[src/rtl/ex_stage_pkg.sv]
// -----------------------------------------------------------------------------
// ex_stage_pkg
// Shared definitions for the execute stage: bus widths, ALU operator codes,
// result category codes, enable/zero constants, divider FSM state encodings
// and a small conditional-negate helper used by the divider.
// No ports (package).
// -----------------------------------------------------------------------------
package ex_stage_pkg;

  localparam int DATA_W     = 32;
  localparam int REG_ADDR_W = 5;
  localparam int OP_W       = 8;
  localparam int CAT_W      = 3;

  localparam logic              ENABLE    = 1'b1;
  localparam logic              DISABLE   = 1'b0;
  localparam logic [DATA_W-1:0] ZERO_WORD = 32'h0000_0000;

  // ALU operator codes (ID/EX operator field)
  localparam logic [OP_W-1:0] OP_NOP  = 8'b0000_0000;
  localparam logic [OP_W-1:0] OP_AND  = 8'b0010_0100;
  localparam logic [OP_W-1:0] OP_OR   = 8'b0010_0101;
  localparam logic [OP_W-1:0] OP_XOR  = 8'b0010_0110;
  localparam logic [OP_W-1:0] OP_NOR  = 8'b0010_0111;
  localparam logic [OP_W-1:0] OP_SLL  = 8'b0111_1100;
  localparam logic [OP_W-1:0] OP_SRL  = 8'b0000_0010;
  localparam logic [OP_W-1:0] OP_SRA  = 8'b0000_0011;
  localparam logic [OP_W-1:0] OP_ADD  = 8'b0010_0000;
  localparam logic [OP_W-1:0] OP_ADDU = 8'b0010_0001;
  localparam logic [OP_W-1:0] OP_SUB  = 8'b0010_0010;
  localparam logic [OP_W-1:0] OP_SUBU = 8'b0010_0011;
  localparam logic [OP_W-1:0] OP_SLT  = 8'b0010_1010;
  localparam logic [OP_W-1:0] OP_SLTU = 8'b0010_1011;
  localparam logic [OP_W-1:0] OP_MFHI = 8'b0001_0000;
  localparam logic [OP_W-1:0] OP_MTHI = 8'b0001_0001;
  localparam logic [OP_W-1:0] OP_MFLO = 8'b0001_0010;
  localparam logic [OP_W-1:0] OP_MTLO = 8'b0001_0011;
  localparam logic [OP_W-1:0] OP_DIV  = 8'b0001_1010;
  localparam logic [OP_W-1:0] OP_DIVU = 8'b0001_1011;

  // Result category codes
  localparam logic [CAT_W-1:0] CAT_NOP   = 3'b000;
  localparam logic [CAT_W-1:0] CAT_LOGIC = 3'b001;
  localparam logic [CAT_W-1:0] CAT_SHIFT = 3'b010;
  localparam logic [CAT_W-1:0] CAT_MOVE  = 3'b011;
  localparam logic [CAT_W-1:0] CAT_ARITH = 3'b100;
  localparam logic [CAT_W-1:0] CAT_DIV   = 3'b101;

  // Divider FSM states
  localparam logic [1:0] DIV_IDLE = 2'd0;
  localparam logic [1:0] DIV_BUSY = 2'd1;
  localparam logic [1:0] DIV_DONE = 2'd2;

  localparam int DIV_STEPS = 32;

  // Two's-complement negate when neg is set, pass-through otherwise.
  function automatic logic [DATA_W-1:0] negate_if(input logic neg,
                                                   input logic [DATA_W-1:0] value);
    return neg ? (~value + 32'd1) : value;
  endfunction

endpackage

[src/rtl/ex_stage_div_unit.sv]
// -----------------------------------------------------------------------------
// div_unit
// Iterative restoring divider, one quotient bit per cycle, 32 steps.
// FSM: IDLE -> BUSY (32 cycles) -> DONE -> IDLE; divide-by-zero goes
// straight IDLE -> DONE with quotient all-ones and remainder = dividend.
// Ports:
//   clock, reset      rising-edge clock, synchronous active-high reset
//   start             DIV/DIVU request present in EX
//   signed_op         1 = DIV (signed), 0 = DIVU
//   annul             abandons any operation, back to IDLE next cycle
//   dividend, divisor raw operands from EX
//   busy              stall request (start cycle + 32 BUSY cycles)
//   done              result valid this cycle, commit at closing edge
//   quotient, remainder sign-corrected results (meaningful while done)
// -----------------------------------------------------------------------------
module div_unit
  import ex_stage_pkg::*;
(
  input  logic              clock,
  input  logic              reset,
  input  logic              start,
  input  logic              signed_op,
  input  logic              annul,
  input  logic [DATA_W-1:0] dividend,
  input  logic [DATA_W-1:0] divisor,
  output logic              busy,
  output logic              done,
  output logic [DATA_W-1:0] quotient,
  output logic [DATA_W-1:0] remainder
);

  logic [1:0]        state_q, state_d;
  logic [5:0]        count_q, count_d;
  logic [DATA_W-1:0] quot_q, quot_d;
  logic [DATA_W-1:0] rem_q, rem_d;
  logic [DATA_W-1:0] divisor_q, divisor_d;
  logic              neg_quot_q, neg_quot_d;
  logic              neg_rem_q, neg_rem_d;
  logic [DATA_W:0]   shifted;
  logic [DATA_W:0]   trial;
  logic              divisor_zero;

  assign divisor_zero = (divisor == ZERO_WORD);

  // quot_q starts out holding the dividend magnitude and is shifted left each
  // step; the bit leaving its top enters the partial remainder while the new
  // quotient bit fills in from the bottom.
  always_comb begin
    state_d    = state_q;
    count_d    = count_q;
    quot_d     = quot_q;
    rem_d      = rem_q;
    divisor_d  = divisor_q;
    neg_quot_d = neg_quot_q;
    neg_rem_d  = neg_rem_q;
    shifted    = {rem_q, quot_q[DATA_W-1]};
    trial      = shifted - {1'b0, divisor_q};

    if (annul) begin
      state_d = DIV_IDLE;
    end else begin
      case (state_q)
        DIV_IDLE: begin
          if (start) begin
            if (divisor_zero) begin
              quot_d     = 32'hFFFF_FFFF;
              rem_d      = dividend;
              neg_quot_d = 1'b0;
              neg_rem_d  = 1'b0;
              state_d    = DIV_DONE;
            end else begin
              quot_d     = negate_if(signed_op & dividend[DATA_W-1], dividend);
              divisor_d  = negate_if(signed_op & divisor[DATA_W-1], divisor);
              rem_d      = ZERO_WORD;
              count_d    = 6'd0;
              neg_quot_d = signed_op & (dividend[DATA_W-1] ^ divisor[DATA_W-1]);
              neg_rem_d  = signed_op & dividend[DATA_W-1];
              state_d    = DIV_BUSY;
            end
          end
        end
        DIV_BUSY: begin
          // trial[32] set means the shifted remainder is below the divisor,
          // so the subtraction is discarded (restoring step).
          if (!trial[DATA_W]) begin
            rem_d  = trial[DATA_W-1:0];
            quot_d = {quot_q[DATA_W-2:0], 1'b1};
          end else begin
            rem_d  = shifted[DATA_W-1:0];
            quot_d = {quot_q[DATA_W-2:0], 1'b0};
          end
          count_d = count_q + 6'd1;
          if (count_q == 6'(DIV_STEPS - 1)) begin
            state_d = DIV_DONE;
          end
        end
        DIV_DONE: begin
          state_d = DIV_IDLE;
        end
        default: begin
          state_d = DIV_IDLE;
        end
      endcase
    end
  end

  always_ff @(posedge clock) begin
    if (reset) begin
      state_q    <= DIV_IDLE;
      count_q    <= 6'd0;
      quot_q     <= ZERO_WORD;
      rem_q      <= ZERO_WORD;
      divisor_q  <= ZERO_WORD;
      neg_quot_q <= 1'b0;
      neg_rem_q  <= 1'b0;
    end else begin
      state_q    <= state_d;
      count_q    <= count_d;
      quot_q     <= quot_d;
      rem_q      <= rem_d;
      divisor_q  <= divisor_d;
      neg_quot_q <= neg_quot_d;
      neg_rem_q  <= neg_rem_d;
    end
  end

  // The start cycle already stalls so the pipeline holds the DIV in EX.
  assign busy = !annul && (((state_q == DIV_IDLE) && start && !divisor_zero) ||
                           (state_q == DIV_BUSY));
  assign done = !annul && (state_q == DIV_DONE);

  assign quotient  = negate_if(neg_quot_q, quot_q);
  assign remainder = negate_if(neg_rem_q, rem_q);

endmodule

[src/rtl/ex_stage.sv]
// -----------------------------------------------------------------------------
// ex_stage
// Execute stage: combinational ALU (logic, shift, arithmetic, HI/LO moves),
// HI/LO registers and an optional iterative divider.
// Build option: define DIVIDER_EN to include the div_unit divider; without it
// the DIV category behaves as a NOP and stall_request is tied low.
// Ports:
//   clock, reset                  rising-edge clock, synchronous active-high reset
//   ex_operator, ex_category      operator / result category from ID/EX
//   ex_operand1, ex_operand2      source operands
//   ex_write_addr, ex_write_enable destination GPR and write request
//   annul                         cancels the instruction in EX
//   mem_write_addr/enable/data    GPR result towards EX/MEM
//   stall_request                 holds IF/ID/EX while a division runs
//   hi_out, lo_out                current HI/LO contents
// -----------------------------------------------------------------------------
module ex_stage
  import ex_stage_pkg::*;
(
  input  logic                  clock,
  input  logic                  reset,
  input  logic [OP_W-1:0]       ex_operator,
  input  logic [CAT_W-1:0]      ex_category,
  input  logic [DATA_W-1:0]     ex_operand1,
  input  logic [DATA_W-1:0]     ex_operand2,
  input  logic [REG_ADDR_W-1:0] ex_write_addr,
  input  logic                  ex_write_enable,
  input  logic                  annul,
  output logic [REG_ADDR_W-1:0] mem_write_addr,
  output logic                  mem_write_enable,
  output logic [DATA_W-1:0]     mem_write_data,
  output logic                  stall_request,
  output logic [DATA_W-1:0]     hi_out,
  output logic [DATA_W-1:0]     lo_out
);

  logic [DATA_W-1:0] hi_q, hi_d;
  logic [DATA_W-1:0] lo_q, lo_d;
  logic [DATA_W-1:0] sum, diff, result;
  logic [4:0]        shamt;
  logic              add_ovf, sub_ovf, ovf_block;
  logic              slt_bit, sltu_bit;
  logic              div_done, div_as_nop;
  logic [DATA_W-1:0] div_quot, div_rem;

  always_comb begin
    shamt    = ex_operand1[4:0];
    sum      = ex_operand1 + ex_operand2;
    diff     = ex_operand1 - ex_operand2;
    // Signed overflow: result sign disagrees with the (effective) operand signs.
    add_ovf  = (ex_operand1[DATA_W-1] == ex_operand2[DATA_W-1]) &&
               (sum[DATA_W-1] != ex_operand1[DATA_W-1]);
    sub_ovf  = (ex_operand1[DATA_W-1] != ex_operand2[DATA_W-1]) &&
               (diff[DATA_W-1] != ex_operand1[DATA_W-1]);
    slt_bit  = $signed(ex_operand1) < $signed(ex_operand2);
    sltu_bit = ex_operand1 < ex_operand2;
    result   = ZERO_WORD;
    case (ex_category)
      CAT_LOGIC: begin
        case (ex_operator)
          OP_AND:  result = ex_operand1 & ex_operand2;
          OP_OR:   result = ex_operand1 | ex_operand2;
          OP_XOR:  result = ex_operand1 ^ ex_operand2;
          OP_NOR:  result = ~(ex_operand1 | ex_operand2);
          default: result = ZERO_WORD;
        endcase
      end
      CAT_SHIFT: begin
        case (ex_operator)
          OP_SLL:  result = ex_operand2 << shamt;
          OP_SRL:  result = ex_operand2 >> shamt;
          OP_SRA:  result = DATA_W'($signed(ex_operand2) >>> shamt);
          default: result = ZERO_WORD;
        endcase
      end
      CAT_ARITH: begin
        case (ex_operator)
          OP_ADD, OP_ADDU: result = sum;
          OP_SUB, OP_SUBU: result = diff;
          OP_SLT:          result = {{(DATA_W-1){1'b0}}, slt_bit};
          OP_SLTU:         result = {{(DATA_W-1){1'b0}}, sltu_bit};
          default:         result = ZERO_WORD;
        endcase
      end
      CAT_MOVE: begin
        case (ex_operator)
          OP_MFHI: result = hi_q;
          OP_MFLO: result = lo_q;
          default: result = ZERO_WORD;
        endcase
      end
      default: result = ZERO_WORD;
    endcase
    ovf_block = (ex_category == CAT_ARITH) &&
                (((ex_operator == OP_ADD) && add_ovf) ||
                 ((ex_operator == OP_SUB) && sub_ovf));
  end

`ifdef DIVIDER_EN
  logic div_start, div_busy;

  assign div_start = (ex_category == CAT_DIV) &&
                     ((ex_operator == OP_DIV) || (ex_operator == OP_DIVU));

  div_unit u_div_unit (
    .clock     (clock),
    .reset     (reset),
    .start     (div_start),
    .signed_op (ex_operator == OP_DIV),
    .annul     (annul),
    .dividend  (ex_operand1),
    .divisor   (ex_operand2),
    .busy      (div_busy),
    .done      (div_done),
    .quotient  (div_quot),
    .remainder (div_rem)
  );

  assign stall_request = div_busy && !reset;
  assign div_as_nop    = DISABLE;
`else
  assign stall_request = DISABLE;
  assign div_done      = DISABLE;
  assign div_quot      = ZERO_WORD;
  assign div_rem       = ZERO_WORD;
  assign div_as_nop    = (ex_category == CAT_DIV);
`endif

  // A divider commit wins over an MTHI/MTLO in the same cycle; annul blocks
  // the move-to writes but never a commit (the divider gates its own done).
  always_comb begin
    hi_d = hi_q;
    lo_d = lo_q;
    if (div_done) begin
      hi_d = div_rem;
      lo_d = div_quot;
    end else if (!annul) begin
      if (ex_operator == OP_MTHI) hi_d = ex_operand1;
      if (ex_operator == OP_MTLO) lo_d = ex_operand1;
    end
  end

  always_ff @(posedge clock) begin
    if (reset) begin
      hi_q <= ZERO_WORD;
      lo_q <= ZERO_WORD;
    end else begin
      hi_q <= hi_d;
      lo_q <= lo_d;
    end
  end

  assign hi_out = hi_q;
  assign lo_out = lo_q;

  assign mem_write_addr   = reset ? '0 : ex_write_addr;
  assign mem_write_data   = reset ? ZERO_WORD : result;
  assign mem_write_enable = ex_write_enable && !reset && !annul && !stall_request &&
                            !ovf_block && !div_as_nop && (ex_category != CAT_NOP);

endmodule

[config.mk]
export PLATFORM = asap7
export DESIGN_NAME = ex_stage
export DESIGN_NICKNAME = d
export VERILOG_FILES = /design/src/rtl/ex_stage_pkg.sv /design/src/rtl/ex_stage_div_unit.sv /design/src/rtl/ex_stage.sv
export SDC_FILE = /design/constraint.sdc
export NUM_CORES = 1
export LEC_CHECK = 0
export BUFFER_PORTS_ARGS = -buffer_cell BUFx4_ASAP7_75t_R
export CAP_MARGIN = 20
export CORE_MARGIN = 1.5
export CORE_UTILIZATION = 45
export CORNER = WC
export CTS_BUF_LIST = BUFx8_ASAP7_75t_R
export CTS_CLUSTER_SIZE = 40
export DETAILED_ROUTE_END_ITERATION = 10
export PLACE_DENSITY = 0.65
export SLEW_MARGIN = 20
export SYNTH_ARGS = -nofsm -noshare
export SYNTH_HDL_FRONTEND = slang
export SYNTH_SLANG_ARGS = --single-unit
export TNS_END_PERCENT = 5
[constraint.sdc]
# times in ps, capacitances in fF
create_clock -name clock -period 1290 [get_ports clock]
set_input_delay 258 -clock clock [delete_from_list [all_inputs] [get_ports clock]]
set_output_delay 258 -clock clock [all_outputs]
set_load 0.5 [all_outputs]
==> results.py, run 1 <==
metrics = {
    "outcome": {
        "status": "complete, no violations",
    },
    "setup_path": {
        "timing.rr.end": "hi_out[5]",
        "rr_worst_depth": 2,
        "required_ps": 1032,
        "cp_slowest_cell": "BUFx3",
        "cp_max_fo": 36,
        "crit_path_end_kind": "primary output",
        "cp_data_arrival_time_ps": 951,
        "cp_slowest_stage_delay_ps": 102,
        "ff2ff_setup_slack_ps": 1098,
        "crit_chain": "BUFx4 -> BUFx3 -> NOR2x1 -> AOI211x1 -> AOI21x1 -> OA33x2 -> NAND2x1 -> AOI22x1 -> AO221x1 -> OA211x2 -> OA211x2 -> NOR2x1 -> BUFx4",
        "start_kind": "input port",
        "crit_end": "mem_write_data[19]",
        "cp.buffers_inverters": 3,
        "cp_top_family": "compound AO/OA/AOI/OAI gates",
        "crit_start": "ex_operand1[1]",
        "path_class": "input port to primary output",
        "rr_startpoint": "hi_out[5]",
        "path_depth": 13,
    },
    "clock_tree": {
        "cts_made_buffers": 9,
        "cts_tree": "done",
        "clkSinkCount": 64,
        "cts_setup_buffers": 0,
        "root_buffer": "BUFx8",
        "cts_buffer_depth": 2,
        "clock_latency_ps": 75,
        "cts-resized-gates": 0,
        "ctsHoldBuffers": 0,
        "cts.clk_slew.worst_paths_ps": 22,
        "cts-htree-levels": 3,
    },
    "detailed_routing": {
        "wl_m4_um": 1220,
        "ant_nets": 0,
        "drc": 0,
        "drtIter0Drc": 597,
        "viasPerCell": 9.05,
        "route.layer.m2.wl_um": 2450,
        "via_count": 19300,
        "wl_um": 6990,
        "wl_m3_um": 3060,
        "firstDrtPassIters": 5,
        "wl_per_cell_um": 3.28,
    },
    "placement": {
        "hpwlAfterDp_um": 5650,
        "io_buffers": 185,
        "placed_area_um2": 215,
        "place_ws_ps": 97.3,
        "gp_congestion": 0.664,
    },
    "synth": {
        "ys_seq_area_frac": 0.0897,
        "synth_nets": 2077,
        "yosys_warnings": 1,
        "async_flop_share": 0,
        "ys_seq_elements": 64,
        "syn_area_um2": 208,
        "ys.flop_type": "DFFHQNx1",
        "synth_cell_types": 44,
        "syn_area_per_cell_um2": 0.105,
        "syn-instance-count": 1991,
    },
    "finish": {
        "final_common_cell": "AO21x1",
        "nNetsFinal": 2051,
        "final_util": 0.475,
        "syn_to_final_growth_pct": 4.70,
        "drive_gt1_frac": 0.469,
        "diodes": 0,
        "final_area_um2": 218,
        "mostFrequentLayoutCells": "AO21x1, BUFx4, OA211x2",
    },
    "floorplanning": {
        "die_area_um2": 601,
        "core_area_um2": 458,
        "start_util": 0.454,
        "num_rows": 79,
        "die_h_um": 24.5,
        "ios": 187,
        "die_width_um": 24.5,
    },
    "sta": {
        "relSlewSlack": 0.236,
        "setup_violations": 0,
        "hold_violations": 0,
        "max_freq_mhz": 827,
        "rsz0062_at_grt": "false",
        "min_period_over_period": 0.937,
        "worst_clock_skew_ps": 0,
        "setup_tns_ps": 0,
        "fin_ws_ps": 81.2,
        "tightest_slew_ps": 245,
        "finalMaxSlewViolations": 0,
        "period_minus_slack_ps": 1209,
    },
    "power": {
        "p_leak_nw": 2890,
        "ir_worst_vdd_mv": 0.831,
        "p_per_area_nw_per_um2": 977,
    },
    "worst_hold_path": {
        "hold_class": "flip-flop to flip-flop",
    },
    "global_routing": {
        "grt_pass1_wl_um": 9840,
        "grt_max_degree": 102,
        "gr-total-overflow": 0,
        "grt_pass1_vias": 16200,
        "grtUsageTotal": 0.133,
    },
    "job": {
        "cap_violations": 0,
    },
}
==> cell usage after synthesis (7+ instances only) <==
cell | count | area (µm²)
BUFx2 | 226 | 16.5
AO21x1 | 198 | 17.3
OA211x2 | 165 | 19.2
NAND2x1 | 164 | 14.3
INVx1 | 163 | 7.13
AND2x2 | 128 | 11.2
NOR2x1 | 112 | 9.80
OA21x2 | 99 | 10.1
OR3x1 | 90 | 7.87
XNOR2x2 | 70 | 11.2
MAJx2 | 65 | 8.53
DFFHQNx1 | 64 | 18.7
OR2x2 | 53 | 4.64
AOI21x1 | 50 | 5.83
AND3x1 | 46 | 4.02
OA22x2 | 40 | 5.83
XOR2x2 | 40 | 6.42
AO221x1 | 28 | 4.08
OAI21x1 | 25 | 2.92
OR4x1 | 17 | 1.74
BUFx3 | 16 | 1.40
OAI22x1 | 16 | 2.33
AND4x1 | 14 | 1.43
AO22x1 | 14 | 1.84
AOI22x1 | 12 | 1.75
OA222x2 | 12 | 2.10
AO32x1 | 11 | 1.28
AOI211x1 | 7 | 1.22
OR5x1 | 7 | 0.816
==> layout make-up <==
class | count | area [µm²]
fill | 2514 | 240
multi-input combinational | 1509 | 163
timing repair buffer | 215 | 22.2
sequential | 64 | 18.7
inverter | 165 | 7.32
tap | 158 | 4.61
clock buffer | 9 | 1.57
clock inverter | 7 | 0.467
tie | 1 | 0.0437
==> report_power, final <==
| group | total (W) | switching [W] | internal [W] |
|---|---|---|---|
| logic | 0.000129 | 0.0000664 | 0.0000594 |
| registers | 0.0000468 | 0.000000116 | 0.0000465 |
| clock network | 0.0000376 | 0.0000177 | 0.0000199 |
==> state kept, by name, indices dropped and copies added (netlist names) <==
| register | count |
|---|---|
| lo_out | 32 |
| hi_out | 32 |
==> worst min path at each step <==
stage | startpoint | to | depth (start not counted)
4_1_cts | lo_out[30] | lo_out[30] | 2
5_1_grt | lo_out[30] | lo_out[30] | 2
6_report | lo_out[28] | lo_out[28] | 2
3_3_place_gp | lo_out[6] | lo_out[6] | 2
2_1_floorplan | lo_out[15] | lo_out[15] | 3
3_5_place_dp | lo_out[30] | lo_out[30] | 2
==> cells by family after synthesis <==
family | count (synthesis) | share of synthesized area
buffers and inverters | 417 | 0.127
AOI/OAI and AO/OA | 695 | 0.382
other | 1 | 0.000210
and+or+nand+nor | 634 | 0.271
adders and majority gates | 67 | 0.0429
xor gates and xnor gates | 113 | 0.0873
DFF | 64 | 0.0897
==> through the flow <==
| step | total power, W | hold WS (ps) | cells |
|---|---|---|---|
| floorplan | 0.000154 | 154 | 1991 |
| global placement | 0.000174 | 130 | 2110 |
| detailed placement | 0.000174 | 130 | 2110 |
| CTS | 0.000211 | 131 | 2126 |
| global route | 0.000219 | 133 | 2128 |
| finish | 0.000213 | 131 | 2128 |
==> per-layer routing <==
metal  GRT usage  part of all wire  vias up
M7             0                 0        -
M5        0.0282             0.035        6
M6             0            0.0021        0
M3         0.246              0.44     1769
M1             -                 -     6879
M2         0.323              0.35    10400
M4        0.0551              0.17      186
==> worst min-delay path: cells and delay by family (launching register included) <==
kind / cells / cell delay (ps)
flip-flops: 1 / 85
AO/OA/AOI/OAI: 1 / 49
AND/OR/NAND/NOR: 1 / 17
(Power assumes the default switching activity.)
==> inputs of run 2 (changes only) <==
ABC_AREA = 1   (was default)
CORE_UTILIZATION = 50   (was 45)
PLACE_DENSITY = 0.7   (was 0.65)
==> results.py, run 2 <==
metrics = {
    "global_routing": {
        "grt_pass1_wl_um": 12000,
        "grtUsageTotal": 0.154,
        "gr-total-overflow": 0,
        "grt_max_degree": 65,
        "grt_pass1_vias": 19800,
    },
    "sta": {
        "finalMaxSlewViolations": 0,
        "rsz0062_at_grt": "false",
        "setup_tns_ps": 0,
        "tightest_slew_ps": 257,
        "hold_violations": 0,
        "period_minus_slack_ps": 1150,
        "worst_clock_skew_ps": 0,
        "relSlewSlack": 0.195,
        "max_freq_mhz": 870,
        "min_period_over_period": 0.892,
        "setup_violations": 0,
    },
    "clock_tree": {
        "cts_tree": "done",
        "root_buffer": "BUFx8",
        "cts_buffer_depth": 2,
        "cts_made_buffers": 9,
        "cts-htree-levels": 3,
        "ctsHoldBuffers": 0,
        "clkSinkCount": 64,
        "cts.clk_slew.worst_paths_ps": 22,
        "cts-resized-gates": 0,
        "cts_setup_buffers": 0,
        "clock_latency_ps": 77,
    },
    "synth": {
        "synth_top_cell_by_area": "NAND2x1",
        "synthTopCellsByCount": "NAND2x1, INVx1, AOI21x1, OAI21x1, NOR2x1",
        "ys.flop_type": "DFFHQNx1",
        "synth_nets": 2554,
        "synth.area.top_cells": "NAND2x1, AOI21x1, OAI21x1",
        "syn_area_per_cell_um2": 0.0990,
        "synth_top_area_share": 0.145,
        "ys_seq_area_frac": 0.0764,
        "yosys_warnings": 1,
        "async_flop_share": 0,
        "yosysMostFrequentCell": "NAND2x1",
        "ys_seq_elements": 64,
        "synth_cell_types": 41,
        "syn_area_um2": 244,
        "syn-instance-count": 2468,
    },
    "placement": {
        "gp_congestion": 0.698,
        "hpwlAfterDp_um": 7050,
        "io_buffers": 185,
        "dp.cells": 2638,
    },
    "detailed_routing": {
        "via_count": 22700,
        "wl_um": 8420,
        "drc": 0,
        "ant_nets": 0,
        "route.layer.m2.wl_um": 2460,
        "drtIter0Drc": 433,
        "wl_m4_um": 1450,
        "wl_m3_um": 3980,
        "firstDrtPassIters": 4,
        "wl_per_cell_um": 3.17,
        "viasPerCell": 8.53,
    },
    "floorplanning": {
        "start_util": 0.506,
        "core_area_um2": 483,
        "ios": 187,
        "num_rows": 81,
        "die_area_um2": 630,
        "die_width_um": 25.1,
        "die_h_um": 25.1,
    },
    "setup_path": {
        "crit_start": "ex_operator[7]",
        "path_class": "input port to primary output",
        "cp_data_arrival_time_ps": 892,
        "crit_path_end_kind": "primary output",
        "cp_max_fo": 19,
        "required_ps": 1032,
        "start_kind": "input port",
        "rr_startpoint": "hi_out[0]",
    },
    "finish": {
        "multi_input_area_um2": 195,
        "nNetsFinal": 2575,
        "final_common_cell": "NAND2x1",
        "diodes": 0,
        "nFillCells": 2796,
        "finalNonFillerCells": 2656,
        "drive_gt1_frac": 0.265,
        "syn_to_final_growth_pct": 5.09,
        "seq_area_um2": 18.7,
        "mostFrequentLayoutCells": "NAND2x1, INVx1, AOI21x1",
    },
    "worst_hold_path": {
        "hold_start": "lo_out[11]",
        "hold_class": "flip-flop to flip-flop",
    },
    "power": {
        "ir_worst_vdd_mv": 0.575,
        "p_per_area_nw_per_um2": 858,
        "p_leak_nw": 3180,
    },
    "outcome": {
        "status": "complete, no violations",
    },
    "job": {
        "cap_violations": 0,
    },
}
[run 2: cell count changes after synthesis, sizes merged, moves of 39 or more]
cell,previous run,this run
XNOR2,73,16
NOR2,113,240
INV,165,311
OA22,40,1
MAJ,65,10
BUF,252,202
OA211,165,66
OAI21,25,257
NAND2,164,419
OR3,90,19
AOI21,50,280
OR2,53,13
[run 2: path summary, 6_finish.rpt]
check                                          end  slack [ps]  cells past startpoint
worst max-delay path            mem_write_data[13]         140                     14
worst min-delay path                    lo_out[11]         119                      2
worst max register to register           hi_out[0]        1115                      2
worst min register to register          lo_out[11]         119                      2
[run 2: where the power goes]
group	switching, W	internal [W]	total, W
clock network	0.0000196	0.0000224	0.0000420
logic	0.0000850	0.0000437	0.000132
registers	0.0000000275	0.0000465	0.0000466
total	0.000105	0.000113	0.000220
[run 2: cell type report]
class                           count  area share
Tie cell                            1    0.000170
Tap cell                          162      0.0184
Inverter                          311      0.0548
Clock buffer                       10     0.00682
Multi-Input combinational cell   1890       0.761
Timing Repair Buffer              212      0.0836
Clock inverter                      6     0.00204
Sequential cell                    64      0.0727
[run 2: cell families after synthesis]
| logic type | after synthesis | share of synthesized area |
|---|---|---|
| AO/OA/AOI/OAI | 924 | 0.422 |
| AND/OR/NAND/NOR | 919 | 0.348 |
| buffers and inverters | 513 | 0.123 |
| flip-flops | 64 | 0.0764 |
| XOR/XNOR | 35 | 0.0230 |
| adder cells (fa/ha/maj) | 12 | 0.00704 |
| other | 1 | 0.000179 |
[run 2: worst max-delay path, cell delays in order]
cell and delay [ps]:
BUFx4 36, NOR2x1 24, NAND2x1 31, NOR2x2 31, AND3x1 71, BUFx2 77
NAND2x2 61, INVx3 81, AOI22x1 35, AO21x1 42, NAND2x1 27, AOI21x1 28
AOI21x1 31, BUFx4 51
[run 2: per-stage QoR]
step	hold WS (ps)	setup WS, ps	utilization	total power [W]	instance area, µm²
finish	119	140	0.531	0.000220	257
floorplan	142	278	-	0.000155	244
CTS	119	164	0.531	0.000218	256
detailed placement	117	165	0.526	0.000177	254
global placement	117	169	0.526	0.000176	254
global route	121	139	0.531	0.000226	257
[run 2: per-layer routing]
layer	global-route usage	vias to the layer above	part of all wire
M2	0.313	12200	0.29
M3	0.307	2042	0.47
M6	0.00201	2	0.0020
M7	0.00115	-	0.00083
M1	-	8102	-
M4	0.0721	337	0.17
M5	0.0567	10	0.061
==> inputs of run 3 (changes only) <==
ABC_AREA = default   (was 1)
PLACE_DENSITY = 0.71   (was 0.7)
==> results.py, run 3 (same netlist as run 1, synthesis figures left out) <==
metrics = {
    "clock_tree": {
        "cts_tree": "done",
        "root_buffer": "BUFx8",
        "cts-resized-gates": 0,
        "cts_setup_buffers": 0,
        "clkSinkCount": 64,
        "cts.clk_slew.worst_paths_ps": 22,
        "cts_made_buffers": 9,
        "clock_latency_ps": 74,
        "ctsHoldBuffers": 0,
        "cts-htree-levels": 3,
        "cts_buffer_depth": 2,
    },
    "worst_hold_path": {
        "hold_start": "hi_out[30]",
        "min_to": "hi_out[30]",
        "min_path_cells": 2,
        "hold_class": "flip-flop to flip-flop",
    },
    "detailed_routing": {
        "wl_um": 6810,
        "viasPerCell": 9.08,
        "drc": 0,
        "via_count": 19300,
        "ant_nets": 0,
        "drtIter0Drc": 626,
        "firstDrtPassIters": 4,
        "wl_per_cell_um": 3.21,
    },
    "sta": {
        "max_freq_mhz": 831,
        "period_minus_slack_ps": 1204,
        "finalMaxSlewViolations": 0,
        "min_period_over_period": 0.933,
        "hold_violations": 0,
        "setup_violations": 0,
        "rsz0062_at_grt": "false",
        "fin_ws_ps": 85.9,
        "relSlewSlack": 0.239,
        "worst_clock_skew_ps": 0,
        "setup_tns_ps": 0,
        "tightest_slew_ps": 244,
    },
    "floorplanning": {
        "die_h_um": 23.4,
        "die_width_um": 23.4,
        "start_util": 0.505,
        "num_rows": 75,
        "die_area_um2": 548,
        "core_area_um2": 412,
        "ios": 187,
    },
    "setup_path": {
        "ff2ff_setup_slack_ps": 1097,
        "rr_worst_depth": 2,
        "cp_data_arrival_time_ps": 946,
        "required_ps": 1032,
        "cp_slowest_cell": "BUFx3",
        "start_kind": "input port",
        "rr_startpoint": "hi_out[3]",
        "cp_top_family": "compound AO/OA/AOI/OAI gates",
        "path_class": "input port to primary output",
        "crit_chain": "BUFx4 -> BUFx3 -> NOR2x1 -> AOI211x1 -> AOI21x1 -> OA33x2 -> NAND2x1 -> AOI22x1 -> AO221x1 -> OA211x2 -> OA211x2 -> NOR2x1 -> BUFx4",
        "cp.buffers_inverters": 3,
        "cp_max_fo": 39,
        "timing.rr.end": "hi_out[3]",
        "crit_path_end_kind": "primary output",
        "cp_slowest_stage_delay_ps": 108,
    },
    "global_routing": {
        "grt_max_degree": 101,
        "grt_pass1_vias": 16100,
        "grtUsageTotal": 0.141,
        "grt_pass1_wl_um": 9780,
        "gr-total-overflow": 0,
    },
    "power": {
        "p_leak_nw": 2890,
        "p_per_area_nw_per_um2": 977,
        "finalPower_w": 0.000213,
        "ir_worst_vdd_mv": 0.695,
    },
    "job": {
        "cap_violations": 0,
    },
    "placement": {
        "place_ws_ps": 93.7,
        "hpwlAfterDp_um": 5480,
        "placed_area_um2": 215,
        "gp_congestion": 0.720,
        "io_buffers": 185,
    },
    "finish": {
        "diodes": 0,
        "seq_area_um2": 18.7,
        "mostFrequentLayoutCells": "AO21x1, BUFx4, OA211x2",
        "final_common_cell": "AO21x1",
        "syn_to_final_growth_pct": 4.55,
        "drive_gt1_frac": 0.468,
        "multi_input_area_um2": 163,
        "nNetsFinal": 2050,
        "nFillCells": 2243,
        "final_area_um2": 218,
    },
    "outcome": {
        "status": "complete, no violations",
    },
}
==> run 3: cell types whose count changed in the layout (fill, tap and decap cells not counted), sizes merged, moves of 99 or more <==
cell | previous run | this run
NOR2 | 240 | 113
NAND2 | 419 | 164
AOI21 | 280 | 50
OA211 | 66 | 165
INV | 317 | 171
OAI21 | 257 | 25
==> run 3: power breakdown <==
| part | internal [W] | switching [W] | total, W |
|---|---|---|---|
| clock | 0.0000213 | 0.0000164 | 0.0000377 |
| sequential | 0.0000465 | 0.000000117 | 0.0000468 |
| combinational | 0.0000593 | 0.0000661 | 0.000128 |
| total | 0.000127 | 0.0000826 | 0.000213 |
==> run 3: metrics by stage <==
stage | hold WS [ps] | utilization | cells
after floorplan | 154 | - | 1991
after global placement | 130 | 0.521 | 2101
after detailed placement | 132 | 0.521 | 2101
after CTS | 132 | 0.526 | 2117
after global routing | 136 | 0.528 | 2119
final | 132 | 0.528 | 2119
==> run 3: tightest hold or removal path: cells and delay by family (launching register included) <==
family / cells / cell delay, ps
and+or+nand+nor: 1 / 17
AOI/OAI and AO/OA: 1 / 49
DFF: 1 / 85
==> run 3: cell type report <==
cell class	instances	share of cell area
tap	150	0.0201
clock buffer	10	0.00804
clock inverter	6	0.00147
sequential	64	0.0858
timing repair buffer	214	0.102
multi-input combinational	1509	0.749
inverter	165	0.0336
tie	1	0.000201
==> run 3: worst max-delay path by stage <==
stage | startpoint | endpoint | slack, ps | depth (start not counted)
4_1_cts | ex_operand1[1] | mem_write_data[22] | 94 | 14
2_1_floorplan | ex_operand1[0] | mem_write_data[26] | 166 | 15
3_3_place_gp | ex_operand1[1] | mem_write_data[22] | 102 | 14
6_report | ex_operand1[1] | mem_write_data[19] | 86 | 13
5_1_grt | ex_operand1[1] | mem_write_data[22] | 63 | 14
3_5_place_dp | ex_operand1[1] | mem_write_data[22] | 94 | 14
==> run 3: per-layer routing <==
metal	GRT usage	vias up	share of wire	wire length, µm
M2	0.330	10400	0.34	2320
M1	-	6876	-	-
M6	0	4	0.00088	6
M7	0.00213	-	0.0021	14
M5	0.0329	14	0.037	253
M3	0.259	1797	0.44	3000
M4	0.0666	192	0.18	1210
